<file path="src/rtl/reg_write_arbiter.sv">
`default_nettype none
// ============================================================================
//  Module      : reg_write_arbiter
//  Description : Round-robin arbiter that shares one register-bank write port
//                (WE/WADDR/WDATA) among NREQ requesters. One winner is chosen
//                per clock edge. The winner gets a one-cycle GNT strobe that
//                serves as its write acknowledge.
//
//  Ports
//    CLK       in   1        rising-edge clock
//    RST       in   1        asynchronous reset, active-high
//    REQ       in   NREQ     per-requester write request (level)
//    REQ_ADDR  in   NREQ*AW  requester i address in [i*AW +: AW]
//    REQ_DATA  in   NREQ*DW  requester i data in [i*DW +: DW]
//    LOCK      in   NREQ     per-requester lock request (ARB_LOCK_EN only)
//    GNT       out  NREQ     one-hot write acknowledge, registered pulse
//    WE        out  1        register write enable, registered
//    WADDR     out  AW       register write address, registered
//    WDATA     out  DW       register write data, registered
//    BUSY      out  1        any unmasked request pending (combinational)
//
//  Optional feature macro: ARB_LOCK_EN
//    When this macro is defined, the LOCK port and the LOCKED state are added.
//    A requester that holds LOCK at its grant edge keeps sole ownership.
//    Ownership ends when LOCK drops or when MAX_LOCK grants have been made.
//
//  Revision    : 1.0  initial release
// ============================================================================
module reg_write_arbiter #(
    parameter int NREQ     = 4,
    parameter int DW       = 32,
    parameter int AW       = 5,
    parameter int MAX_LOCK = 16
) (
    input  logic                 CLK,
    input  logic                 RST,
    input  logic [NREQ-1:0]      REQ,
    input  logic [NREQ*AW-1:0]   REQ_ADDR,
    input  logic [NREQ*DW-1:0]   REQ_DATA,
`ifdef ARB_LOCK_EN
    input  logic [NREQ-1:0]      LOCK,
`endif
    output logic [NREQ-1:0]      GNT,
    output logic                 WE,
    output logic [AW-1:0]        WADDR,
    output logic [DW-1:0]        WDATA,
    output logic                 BUSY
);

    localparam int c_PTR_W = (NREQ > 1) ? $clog2(NREQ) : 1;
`ifdef ARB_LOCK_EN
    localparam int c_CNT_W = $clog2(MAX_LOCK + 1);
`endif

    typedef enum logic [1:0] {
        ST_IDLE   = 2'd0,
        ST_GRANT  = 2'd1,
        ST_LOCKED = 2'd2
    } state_t;

    state_t                r_state;
    logic [c_PTR_W-1:0]    r_ptr;
    logic [NREQ-1:0]       r_gnt;
    logic                  r_we;
    logic [AW-1:0]         r_waddr;
    logic [DW-1:0]         r_wdata;
`ifdef ARB_LOCK_EN
    logic [c_CNT_W-1:0]    r_lock_cnt;
`endif

    logic [NREQ-1:0]       w_elig;
    logic                  w_found;
    logic [c_PTR_W-1:0]    w_win;
    logic [c_PTR_W-1:0]    w_win_inc;
    logic [c_PTR_W-1:0]    w_ptr_inc;
    logic [c_PTR_W-1:0]    w_idx;
    logic [NREQ-1:0]       w_gnt_oh;
    logic [AW-1:0]         w_sel_addr;
    logic [DW-1:0]         w_sel_data;

    // ------------------------------------------------------------------------
    // Winner selection. The last winner is masked for one cycle so that a
    // held request is not written twice. While locked, the pointer holds the
    // owner and only the owner may win.
    // ------------------------------------------------------------------------
    always_comb begin
        w_elig = REQ & ~r_gnt;
`ifdef ARB_LOCK_EN
        if (r_state == ST_LOCKED) begin
            w_elig = '0;
            w_elig[r_ptr] = REQ[r_ptr] & ~r_gnt[r_ptr];
        end
`endif
        w_found = 1'b0;
        w_win   = '0;
        w_idx   = '0;
        for (int k = 0; k < NREQ; k++) begin
            w_idx = c_PTR_W'((int'(r_ptr) + k) % NREQ);
            if (!w_found && w_elig[w_idx]) begin
                w_found = 1'b1;
                w_win   = w_idx;
            end
        end
    end

    assign w_win_inc  = (w_win == c_PTR_W'(NREQ - 1)) ? '0 : w_win + 1'b1;
    assign w_ptr_inc  = (r_ptr == c_PTR_W'(NREQ - 1)) ? '0 : r_ptr + 1'b1;
    assign w_sel_addr = REQ_ADDR[w_win*AW +: AW];
    assign w_sel_data = REQ_DATA[w_win*DW +: DW];

    always_comb begin
        w_gnt_oh        = '0;
        w_gnt_oh[w_win] = 1'b1;
    end

    // ------------------------------------------------------------------------
    // State, pointer and registered write port
    // ------------------------------------------------------------------------
    always_ff @(posedge CLK or posedge RST) begin
        if (RST) begin
            r_state    <= ST_IDLE;
            r_ptr      <= '0;
            r_gnt      <= '0;
            r_we       <= 1'b0;
            r_waddr    <= '0;
            r_wdata    <= '0;
`ifdef ARB_LOCK_EN
            r_lock_cnt <= '0;
`endif
        end else begin
            case (r_state)
`ifdef ARB_LOCK_EN
                ST_LOCKED: begin
                    // Ownership ends on this edge without a grant. Round-robin
                    // resumes just past the owner on the next edge.
                    if (!LOCK[r_ptr] || (r_lock_cnt == c_CNT_W'(MAX_LOCK))) begin
                        r_state    <= ST_IDLE;
                        r_ptr      <= w_ptr_inc;
                        r_lock_cnt <= '0;
                        r_gnt      <= '0;
                        r_we       <= 1'b0;
                    end else if (w_found) begin
                        r_gnt      <= w_gnt_oh;
                        r_we       <= 1'b1;
                        r_waddr    <= w_sel_addr;
                        r_wdata    <= w_sel_data;
                        r_lock_cnt <= r_lock_cnt + 1'b1;
                    end else begin
                        r_gnt      <= '0;
                        r_we       <= 1'b0;
                    end
                end
`endif
                default: begin
                    if (w_found) begin
                        r_gnt   <= w_gnt_oh;
                        r_we    <= 1'b1;
                        r_waddr <= w_sel_addr;
                        r_wdata <= w_sel_data;
`ifdef ARB_LOCK_EN
                        if (LOCK[w_win]) begin
                            r_state    <= ST_LOCKED;
                            r_ptr      <= w_win;
                            r_lock_cnt <= c_CNT_W'(1);
                        end else begin
                            r_state    <= ST_GRANT;
                            r_ptr      <= w_win_inc;
                        end
`else
                        r_state <= ST_GRANT;
                        r_ptr   <= w_win_inc;
`endif
                    end else begin
                        r_state <= ST_IDLE;
                        r_gnt   <= '0;
                        r_we    <= 1'b0;
                    end
                end
            endcase
        end
    end

    assign GNT   = r_gnt;
    assign WE    = r_we;
    assign WADDR = r_waddr;
    assign WDATA = r_wdata;
    assign BUSY  = |(REQ & ~r_gnt);

endmodule
`default_nettype wire

</file>
<file path="config.mk">
export PLATFORM = asap7
export DESIGN_NAME = reg_write_arbiter
export DESIGN_NICKNAME = d
export VERILOG_FILES = /design/src/rtl/reg_write_arbiter.sv
export SDC_FILE = /design/constraint.sdc
export NUM_CORES = 1
export LEC_CHECK = 0
export BUFFER_PORTS_ARGS = -buffer_cell BUFx2_ASAP7_75t_R
export CAP_MARGIN = 5
export CORE_MARGIN = 1
export CORE_UTILIZATION = 50
export CORNER = WC
export DETAILED_ROUTE_END_ITERATION = 6
export PLACE_DENSITY = 0.85
export SYNTH_ARGS = -nofsm -noshare
export SYNTH_HDL_FRONTEND = slang
export SYNTH_SLANG_ARGS = --single-unit
export TNS_END_PERCENT = 100
</file>
<file path="constraint.sdc">
# times in ps, capacitances in fF
create_clock -name CLK -period 1360 [get_ports CLK]
set_clock_uncertainty 10 [all_clocks]
set_input_delay 272 -clock CLK [delete_from_list [all_inputs] [get_ports CLK]]
set_output_delay 272 -clock CLK [all_outputs]
set_load 0.5 [all_outputs]
</file>
Yosys cells after proc, flatten, opt, wreduce, memory -nomap -nowiden
Index checks and enable logic that the tools add are counted.
- flip-flop bits (word level): 44
- input bits: 154
- output and inout port bits: 43
- logic and storage cells: 50
- $add $sub $neg: 4
- multipliers: 1
- order comparisons: 6
- equality and inequality tests: 1
- shift operators: 2
- mux-type cells: 21
- bitwise operators: 2
- reductions and logical operators: 8
- operators with widths (kind ; number):
    $shiftx 128x8->32 ; 1
    $shiftx 20x6->5 ; 1
    $lt 2x3->1 const B ; 5
    $mux 1 ; 10
    $mux 2 ; 5
    $bmux 1 s2 ; 4
    $mul 2x3->5 const B ; 1
    $add 2x1->2 const B ; 2
    $add 2x2->2 const B ; 2
    $and 4x4->4 ; 1
    $logic_and 1x1->1 ; 4
    $mux 4 ; 1
    $not 4->4 ; 1
    $reduce_or 4->1 ; 1
    $logic_not 1->1 ; 3
    $demux 1 s2 ; 1
    $eq 2x2->1 const B ; 1
    $ge 2x1->1 const B ; 1

Depth between registers and ports, before layout
Gate-level depths: netlist of run 1.
- depth after elaboration: 19
- depth in mapped cells: 9
- depth with buffers taken out: 6

Least setup slack after synthesis of run 1
Ideal clock, no wire load.
- path type: input -> output
- start: in REQ[1]
- end: out BUSY
- data arrival time: 413.0 ps
- setup slack: 665.0 ps
- cell stages on the path: 4
- path buffers: 1
- path through: NAND2x1 -> AND4x1 -> INVx1 -> BUFx2
- longest elaborated chain between the ends: 2
- RTL lines (element ; RTL line ; source):
    start, declared ; 37 ; input logic [NREQ-1:0] REQ,
    $and 4x4->4 ; 187 ; assign BUSY = |(REQ & ~r_gnt);
    $reduce_or 4->1 ; 187 ;
    end, declared ; 47 ; output logic BUSY
Every way passes these cells.

Worst setup path in the final report of run 1
- start: in REQ[2]
- end: out BUSY
The elaborated chain is that of the path after synthesis.

==> impl_metrics.ini, run 1 <==
[outcome]
status = completed

[logic_synthesis]
synth_comb_area_leader = compound AO/OA/AOI/OAI gates
synthAdderAreaFrac = 0
yosysSeqAreaShare = 0.331
avgSynthCellArea_um2 = 0.127
synth_cells = 398
synthXorXnorAreaFrac = 0
yosys.cell_types.count = 27
synth_compound_area_frac = 0.384
synth-seq-cells = 44
syn_area_um2 = 50.4
ys_warn_count = 1
synthSimpleGateAreaFrac = 0.169

[clock_tree]
postCtsSetupBuffers = 0
cts-root-buf = BUFx2
cts_tree = built
clk_latency_ps = 83
clk_pin_slew_ps = 64
hold_buffers = 0
htreeDepth = 2
numCtsBuffers = 5
ctsResizeCount = 0
clkSinkCount = 44
cts_max_path_buffers = 2

[floorplan]
die_h_um = 12.0
die_x_um = 12.0
num_rows = 36
core_um2 = 97.1
initial_core_util = 0.519
io_pins = 197
die_area_um2 = 145

[drt]
maxUsedRoutingLayer = M5
drt_wl_total_um = 1440
wl_per_cell_um = 2.14
drc = 0
post_drt_via_cell_ratio = 7.37
ant_nets = 0
wl_m3_um = 653
wl_m4_um = 211
firstDrtPassIters = 4
wl_m2_um = 466
drt-initial-drc-count = 151
vias = 4980

[setup_path]
reg2reg_depth = 7
cp_slowest_stage_delay_ps = 122
cp-end-kind = primary output
criticalPathCategory = input port to primary output
worst_ep_required_time_ps = 1078
crit_arrival_ps = 671
worstSetupPathDepth = 6
cp_max_fo = 42
cp_cell_sequence = BUFx2 -> NAND2x1 -> AND4x1 -> BUFx2 -> INVx2 -> BUFx2
path_common_cell = BUFx2
cp_top_family = buffers and inverters
critPathSlowestCell = INVx2
cp-start-kind = input port
crit_buf_inv = 4

[cells_and_area]
postLayoutCellArea_um2 = 66.0
finish.utilization = 0.680
nNetsFinal = 757
layout-drive-gt1-share = 0.566
n_antenna_cell = 0
area_delta_synth_final_pct = 31.0

[pwr]
p_sw_uw = 111
finalPower_uw = 284
internal_power_uw = 173
power.share.sequential = 0.222
power.leakage_uw = 0.637
peakVddDrop_uv = 2040
clkPwrFrac = 0.054
p_sw_frac = 0.391
comb_power_share = 0.724
p_per_area_nw_per_um2 = 4310

[grt]
grtUsageTotal = 0.116
grt_pass1_wl_um = 2230
grt_pass1_vias = 4736
grt_max_degree = 52
grt.overflow.total = 0

[timing]
finalHoldViolCount = 0
worstMarginPinSlew_ps = 270
setup_viol = 0
fin_crit_ps = 953
period_share = 0.701
tns_ps = 0
fmax_ghz = 1.05
slew_headroom = 0.156
rsz0062_at_grt = false
drv_slew = 0

[place]
dp_hpwl_um = 1060
post_dp_cell_area_um2 = 65.3
gp_congestion = 0.552
io_buffer_count = 196

[flow_run]
max_cap_viol_count = 0

[worst_hold_path]
min_path_cells = 2
min_path_type = register to register
## stage by stage
step	cells	hold WS [ps]	setup slack [ps]
after detailed placement	668	100	411
after floorplan	441	98.8	665
after CTS	676	99.0	411
final	676	98.5	407
after global routing	676	101	385
after global placement	668	100	418
## power groups by stage
stage	Sequential, uW	Clock (uW)	Combinational (uW)
final	63.0	15.5	206
after global routing	63.8	16.2	216
after global placement	63.7	0	202
after CTS	63.0	15.4	205
after floorplan	61.4	0	182
after detailed placement	63.9	0	205
## Yosys cell counts
cell type	n	share of area
AOI211x1	1	0.0035
INVx1	44	0.038
AO221x1	37	0.11
BUFx6f	5	0.014
OR2x2	2	0.0035
OA21x2	77	0.16
AND4x1	2	0.0041
OA211x2	39	0.090
AO221x2	1	0.0032
AO21x1	3	0.0052
DFFASRHQNx1	44	0.33
INVx3	1	0.0014
BUFx3	3	0.0052
AND2x2	6	0.010
NOR2x1	3	0.0052
AOI221x1	1	0.0041
NAND2x1	4	0.0069
AOI22x1	1	0.0029
OAI21x1	2	0.0046
AND3x2	1	0.0020
AND3x1	39	0.068
AO21x2	1	0.0020
BUFx2	39	0.056
AOI21x1	2	0.0046
AND2x4	1	0.0029
TIEHIx1	1	0.00087
OR3x1	38	0.066
## cell usage in the layout, fill, tap and decap left out
| cell | instances |
|---|---|
| BUFx2 | 208 |
| OA21x2 | 77 |
| DFFASRHQNx1 | 44 |
| TIEHIx1 | 44 |
| INVx1 | 42 |
| AND3x1 | 39 |
| OA211x2 | 39 |
| OR3x1 | 38 |
| AO221x1 | 37 |
| AND2x2 | 6 |
| NAND2x1 | 4 |
| NOR2x1 | 3 |
| AND4x1 | 2 |
| INVx2 | 2 |
| AOI21x1 | 2 |
| AO21x2 | 2 |
| OAI21x1 | 2 |
| OR2x2 | 2 |
| AO21x1 | 2 |
| INVx3 | 1 |
| AND2x4 | 1 |
| AND3x2 | 1 |
| AOI211x1 | 1 |
| AO221x2 | 1 |
| AOI221x1 | 1 |
| AOI22x1 | 1 |
| INVx4 | 1 |
| BUFx8 | 1 |
## path summary, 6_finish.rpt
check / startpoint / endpoint / slack [ps]
worst max-delay path: REQ[2] / BUSY / 407
worst min-delay path: WDATA[26] / WDATA[26] / 98
worst max register to register: r_ptr[0] / WDATA[11] / 632
worst min register to register: WDATA[26] / WDATA[26] / 98
max in group asynchronous: RST / r_ptr[0] / 978
min in group asynchronous: RST / WADDR[4] / 194
## layout make-up
type	count	area, um^2
fill	567	31.1
multi-input combinational	261	27.8
sequential	44	16.7
timing repair buffer	202	14.7
tap	72	2.10
inverter	45	2.03
tie	44	1.92
clock buffer	7	0.612
clock inverter	1	0.0875
## registers in the layout, indices dropped and copies added (netlist names)
signal and count:
r_ptr 2, WADDR 5, WE 1, GNT 4, WDATA 32
## worst register-to-register path, stage by stage (launching register included)
cell         delay (ps)
DFFASRHQNx1         143
INVx3                46
AO21x1               49
AOI21x1             122
BUFx2               176
OA21x2               88
OA211x2              38
AO221x1              31
## cells by family (layout without fill, tap and decap cells)
group,count (synthesis),count (layout)
AOI/OAI and AO/OA,165,165
buffers and inverters,92,255
DFF,44,44
other,1,44
and+or+nand+nor,96,96
## metal layers
| metal | vias up | track usage |
|---|---|---|
| M7 | - | 0 |
| M6 | 0 | 0 |
| M5 | 0 | 0.0570 |
| M4 | 111 | 0.0418 |
| M3 | 505 | 0.220 |
| M2 | 2532 | 0.256 |
| M1 | 1832 | - |
No activity file was read; power rests on OpenSTA's default activity.
==> run 2, diff against run 1 <==
CORE_UTILIZATION = 48   (was 50)
PLACE_DENSITY = 0.82   (was 0.85)
clock period = 890 ps   (was 1360 ps; I/O delays follow)
==> run 2 against run 1 <==
Register-to-register slack got worse by 360 ps. Count of clock-buffer cells in the layout did not move. Via count rose by 0.74%. First-iteration DRC count rose by 9.9%. Combinational power rose by 54%. Sequential power rose by 52%. Largest cell class unchanged. Largest power group unchanged.
==> impl_metrics.ini, run 2 (same netlist as run 1, synthesis figures left out) <==
[outcome]
status = completed

[pwr]
p_per_area_nw_per_um2 = 6630
power.leakage_uw = 0.644
finalPower_uw = 440
peakVddDrop_uv = 2560

[setup_path]
r2r_slack_ps = 268
worstReg2RegStart = r_ptr[0]
crit_arrival_ps = 447
criticalPathCategory = register to primary output
cp-end-kind = primary output
worst_ep_required_time_ps = 702
r2r-end = WDATA[0]
reg2reg_depth = 7
cp-start-kind = register
cp_max_fo = 42

[clock_tree]
clk_pin_slew_ps = 62
clk_latency_ps = 84
numCtsBuffers = 5
ctsResizeCount = 0
postCtsSetupBuffers = 0
cts_tree = built
clkSinkCount = 44
hold_buffers = 0
cts-root-buf = BUFx2
htreeDepth = 2
cts_max_path_buffers = 2

[timing]
worstMarginPinSlew_ps = 248
fmax_ghz = 1.57
finalHoldViolCount = 0
slew_headroom = 0.226
rsz0062_at_grt = false
fin_crit_ps = 635
tns_ps = 0
period_share = 0.714
setup_viol = 0
drv_slew = 0

[cells_and_area]
nNetsFinal = 760
largest_reg_flops = 32
instances_no_fill = 681
n_antenna_cell = 0
layout_commonest_cell = BUFx2
area_delta_synth_final_pct = 31.8
layout-drive-gt1-share = 0.568
final_cell_mix = BUFx2 (207), OA21x2 (77), DFFASRHQNx1 (44), TIEHIx1 (44), INVx1 (42)
finish.utilization = 0.651

[worst_hold_path]
min_path_type = register to register
hold_end = WDATA[23]
min_path_cells = 2
holdCritStartpoint = WDATA[23]

[drt]
post_drt_via_cell_ratio = 7.37
firstDrtPassIters = 4
drc = 0
vias = 5017
ant_nets = 0
maxUsedRoutingLayer = M5
wl_m3_um = 691
drt-initial-drc-count = 166
wl_m2_um = 468
drt_wl_total_um = 1500
wl_m4_um = 210
wl_per_cell_um = 2.21

[floorplan]
core_um2 = 102
die_area_um2 = 150
die_h_um = 12.2
die_x_um = 12.2
num_rows = 37
io_pins = 197
initial_core_util = 0.494

[place]
gp_congestion = 0.571
io_buffer_count = 196
dp_hpwl_um = 1120
place_inst = 673

[grt]
grt.overflow.total = 0
grtUsageTotal = 0.119
grt_pass1_vias = 4743
grt_max_degree = 45
grt_pass1_wl_um = 2310

[flow_run]
max_cap_viol_count = 0
run 2: worst max path at each step:
| stage | slack (ps) | depth (start not counted) | endpoint | startpoint |
|---|---|---|---|---|
| floorplan | 369 | 7 | WDATA[2] | REQ[0] |
| global placement | 234 | 7 | WDATA[5] | REQ[0] |
| detailed placement | 222 | 7 | WDATA[4] | REQ[0] |
| CTS | 257 | 4 | BUSY | GNT[2] |
| global route | 240 | 4 | BUSY | GNT[2] |
| finish | 255 | 4 | BUSY | GNT[2] |
run 2: critical path, stage by stage, from the launching register on:
cell and delay (ps):
DFFASRHQNx1 127, NAND2x1 46, AND4x1 61, INVx2 71, BUFx2 59
run 2: area by class of cell:
class                           count  area [um^2]
Sequential cell                    44         16.7
Timing Repair Buffer              205         15.0
Tie cell                           44         1.92
Fill cell                         597         35.6
Tap cell                           74         2.16
Clock buffer                        7        0.714
Clock inverter                      1       0.0729
Multi-Input combinational cell    261         27.8
Inverter                           45         2.03
run 2: metrics by stage:
step	hold slack [ps]	setup slack, ps	area (um^2)
floorplan	98.8	369	52.3
global placement	99.9	234	65.6
detailed placement	101	222	65.6
CTS	98.8	257	66.4
global route	101	240	66.4
finish	98.3	255	66.4
run 2: power breakdown:
| group | leakage [uW] | switching (uW) | internal (uW) | total (uW) |
|---|---|---|---|---|
| clock network | 0.0124 | 15.1 | 10.8 | 25.9 |
| logic | 0.525 | 147 | 171 | 318 |
| registers | 0.106 | 10.9 | 85.0 | 96.0 |
| total | 0.644 | 173 | 267 | 440 |
run 2: routing by layer:
layer	vias up	GRT usage
M7	-	0
M3	519	0.228
M2	2525	0.256
M1	1838	-
M6	0	0
M4	135	0.0404
M5	0	0.0614
==> run 3, diff against run 2 <==
clock period = 645 ps   (was 890 ps; I/O delays follow)
==> run 3 against run 2 <==
Sequential power grew 38%. Flip-flop and latch count is the same. Global-route usage grew 0.077 points.
==> impl_metrics.ini, run 3 (same netlist as run 1, synthesis figures left out) <==
[outcome]
status = completed

[place]
place_inst = 676
gp_congestion = 0.553
dp_hpwl_um = 1120
io_buffer_count = 196
pre_cts_ws_ps = 73.3

[grt]
grt.overflow.total = 0
grtUsageTotal = 0.119
grt_pass1_wl_um = 2330
grt_pass1_vias = 4864
grt_max_degree = 45

[floorplan]
io_pins = 197
core_um2 = 102
die_area_um2 = 150
num_rows = 37
die_x_um = 12.2
initial_core_util = 0.494
die_h_um = 12.2

[worst_hold_path]
min_path_type = input port to asynchronous set/reset pin

[setup_path]
cp_max_fo = 42
cp_cell_sequence = NAND2x1 -> AND4x1 -> INVx2 -> BUFx2
cp_top_family = buffers and inverters
crit_arrival_ps = 444
cp-start-kind = register
worst_ep_required_time_ps = 506
cp_slowest_stage_delay_ps = 128
criticalPathCategory = register to primary output
cp-end-kind = primary output
crit_buf_inv = 2
critPathSlowestCell = DFFASRHQNx1

[timing]
fmax_ghz = 1.72
finalHoldViolCount = 0
worstMarginPinSlew_ps = 221
tns_ps = 0
period_share = 0.903
holdWs_ps = 82.9
slew_headroom = 0.308
fin_crit_ps = 583
setup_viol = 0
final.setup.worst_slack_ps = 62.5
drv_slew = 0
rsz0062_at_grt = false

[clock_tree]
cts_tree = built
hold_buffers = 0
ctsResizeCount = 0
clkSinkCount = 44
clk_latency_ps = 83
clk_pin_slew_ps = 60
cts_max_path_buffers = 2
postCtsSetupBuffers = 0
cts-root-buf = BUFx2
numCtsBuffers = 5
htreeDepth = 2

[pwr]
power.leakage_uw = 0.646
p_per_area_nw_per_um2 = 9010
internal_power_uw = 366
comb_power_share = 0.726
p_sw_frac = 0.388
clkPwrFrac = 0.054
power.share.sequential = 0.221
p_sw_uw = 233
peakVddDrop_uv = 3260

[drt]
drt_wl_total_um = 1460
drc = 0
firstDrtPassIters = 4
post_drt_via_cell_ratio = 7.21
ant_nets = 0
wl_per_cell_um = 2.14
vias = 4932
drt-initial-drc-count = 207

[cells_and_area]
nNetsFinal = 763
instances_no_fill = 684
regArea_um2 = 16.7
largest_reg_flops = 32
final_cell_mix = BUFx2 (210), OA21x2 (77), DFFASRHQNx1 (44), TIEHIx1 (44), INVx1 (42)
fill_cells = 591
n_antenna_cell = 0
area_delta_synth_final_pct = 32.1
layout-drive-gt1-share = 0.570
multi_input_comb_area_um2 = 27.8
layout_commonest_cell = BUFx2

[flow_run]
max_cap_viol_count = 0
==> run 3: power by group through the flow <==
stage,logic (uW),clock network [uW],registers (uW)
floorplan,383,0,129
detailed placement,434,0,135
global route,459,34.4,134
finish,435,32.1,132
global placement,427,0,134
CTS,435,32.2,132
==> run 3: cell type report <==
class	instances	share of cell area
Timing Repair Buffer	208	0.229
Clock buffer	8	0.0103
Tap cell	74	0.0324
Sequential cell	44	0.251
Tie cell	44	0.0289
Inverter	45	0.0305
Multi-Input combinational cell	261	0.418
==> run 3: layer usage <==
metal	share of wire	track usage	vias to the layer above	routed length, um
M2	0.33	0.255	2512	477
M3	0.46	0.234	441	680
M4	0.13	0.0398	135	184
M7	0	0	-	0
M6	0	0	0	0
M5	0.083	0.0591	0	121
M1	-	-	1844	-
==> run 3: worst reg2reg max path, stage delays in order, from the launching register on <==
cell and delay, ps:
DFFASRHQNx1 131, AND2x4 52, OA211x2 49, OR2x2 40, AO221x2 117, OA211x2 111
AO221x1 50
==> run 3: per-stage QoR <==
stage	power, uW	util	area (um^2)
after floorplan	512	-	52.3
after global placement	561	0.646	65.9
after detailed placement	569	0.646	65.9
after CTS	600	0.653	66.5
after global routing	627	0.653	66.5
final	600	0.653	66.5
==> run 3: worst paths after layout <==
path                              startpoint        end  slack, ps  cells after the start
min in group CLK                REQ_DATA[39]   WDATA[7]         93                      3
worst max register to register        GNT[0]  WDATA[24]         80                      6
worst min-delay path                     RST   WADDR[0]         83                      2
worst max-delay path                  GNT[2]       BUSY         62                      4
worst min register to register     WDATA[22]  WDATA[22]         98                      2
max in group asynchronous                RST  WDATA[11]        389                      3
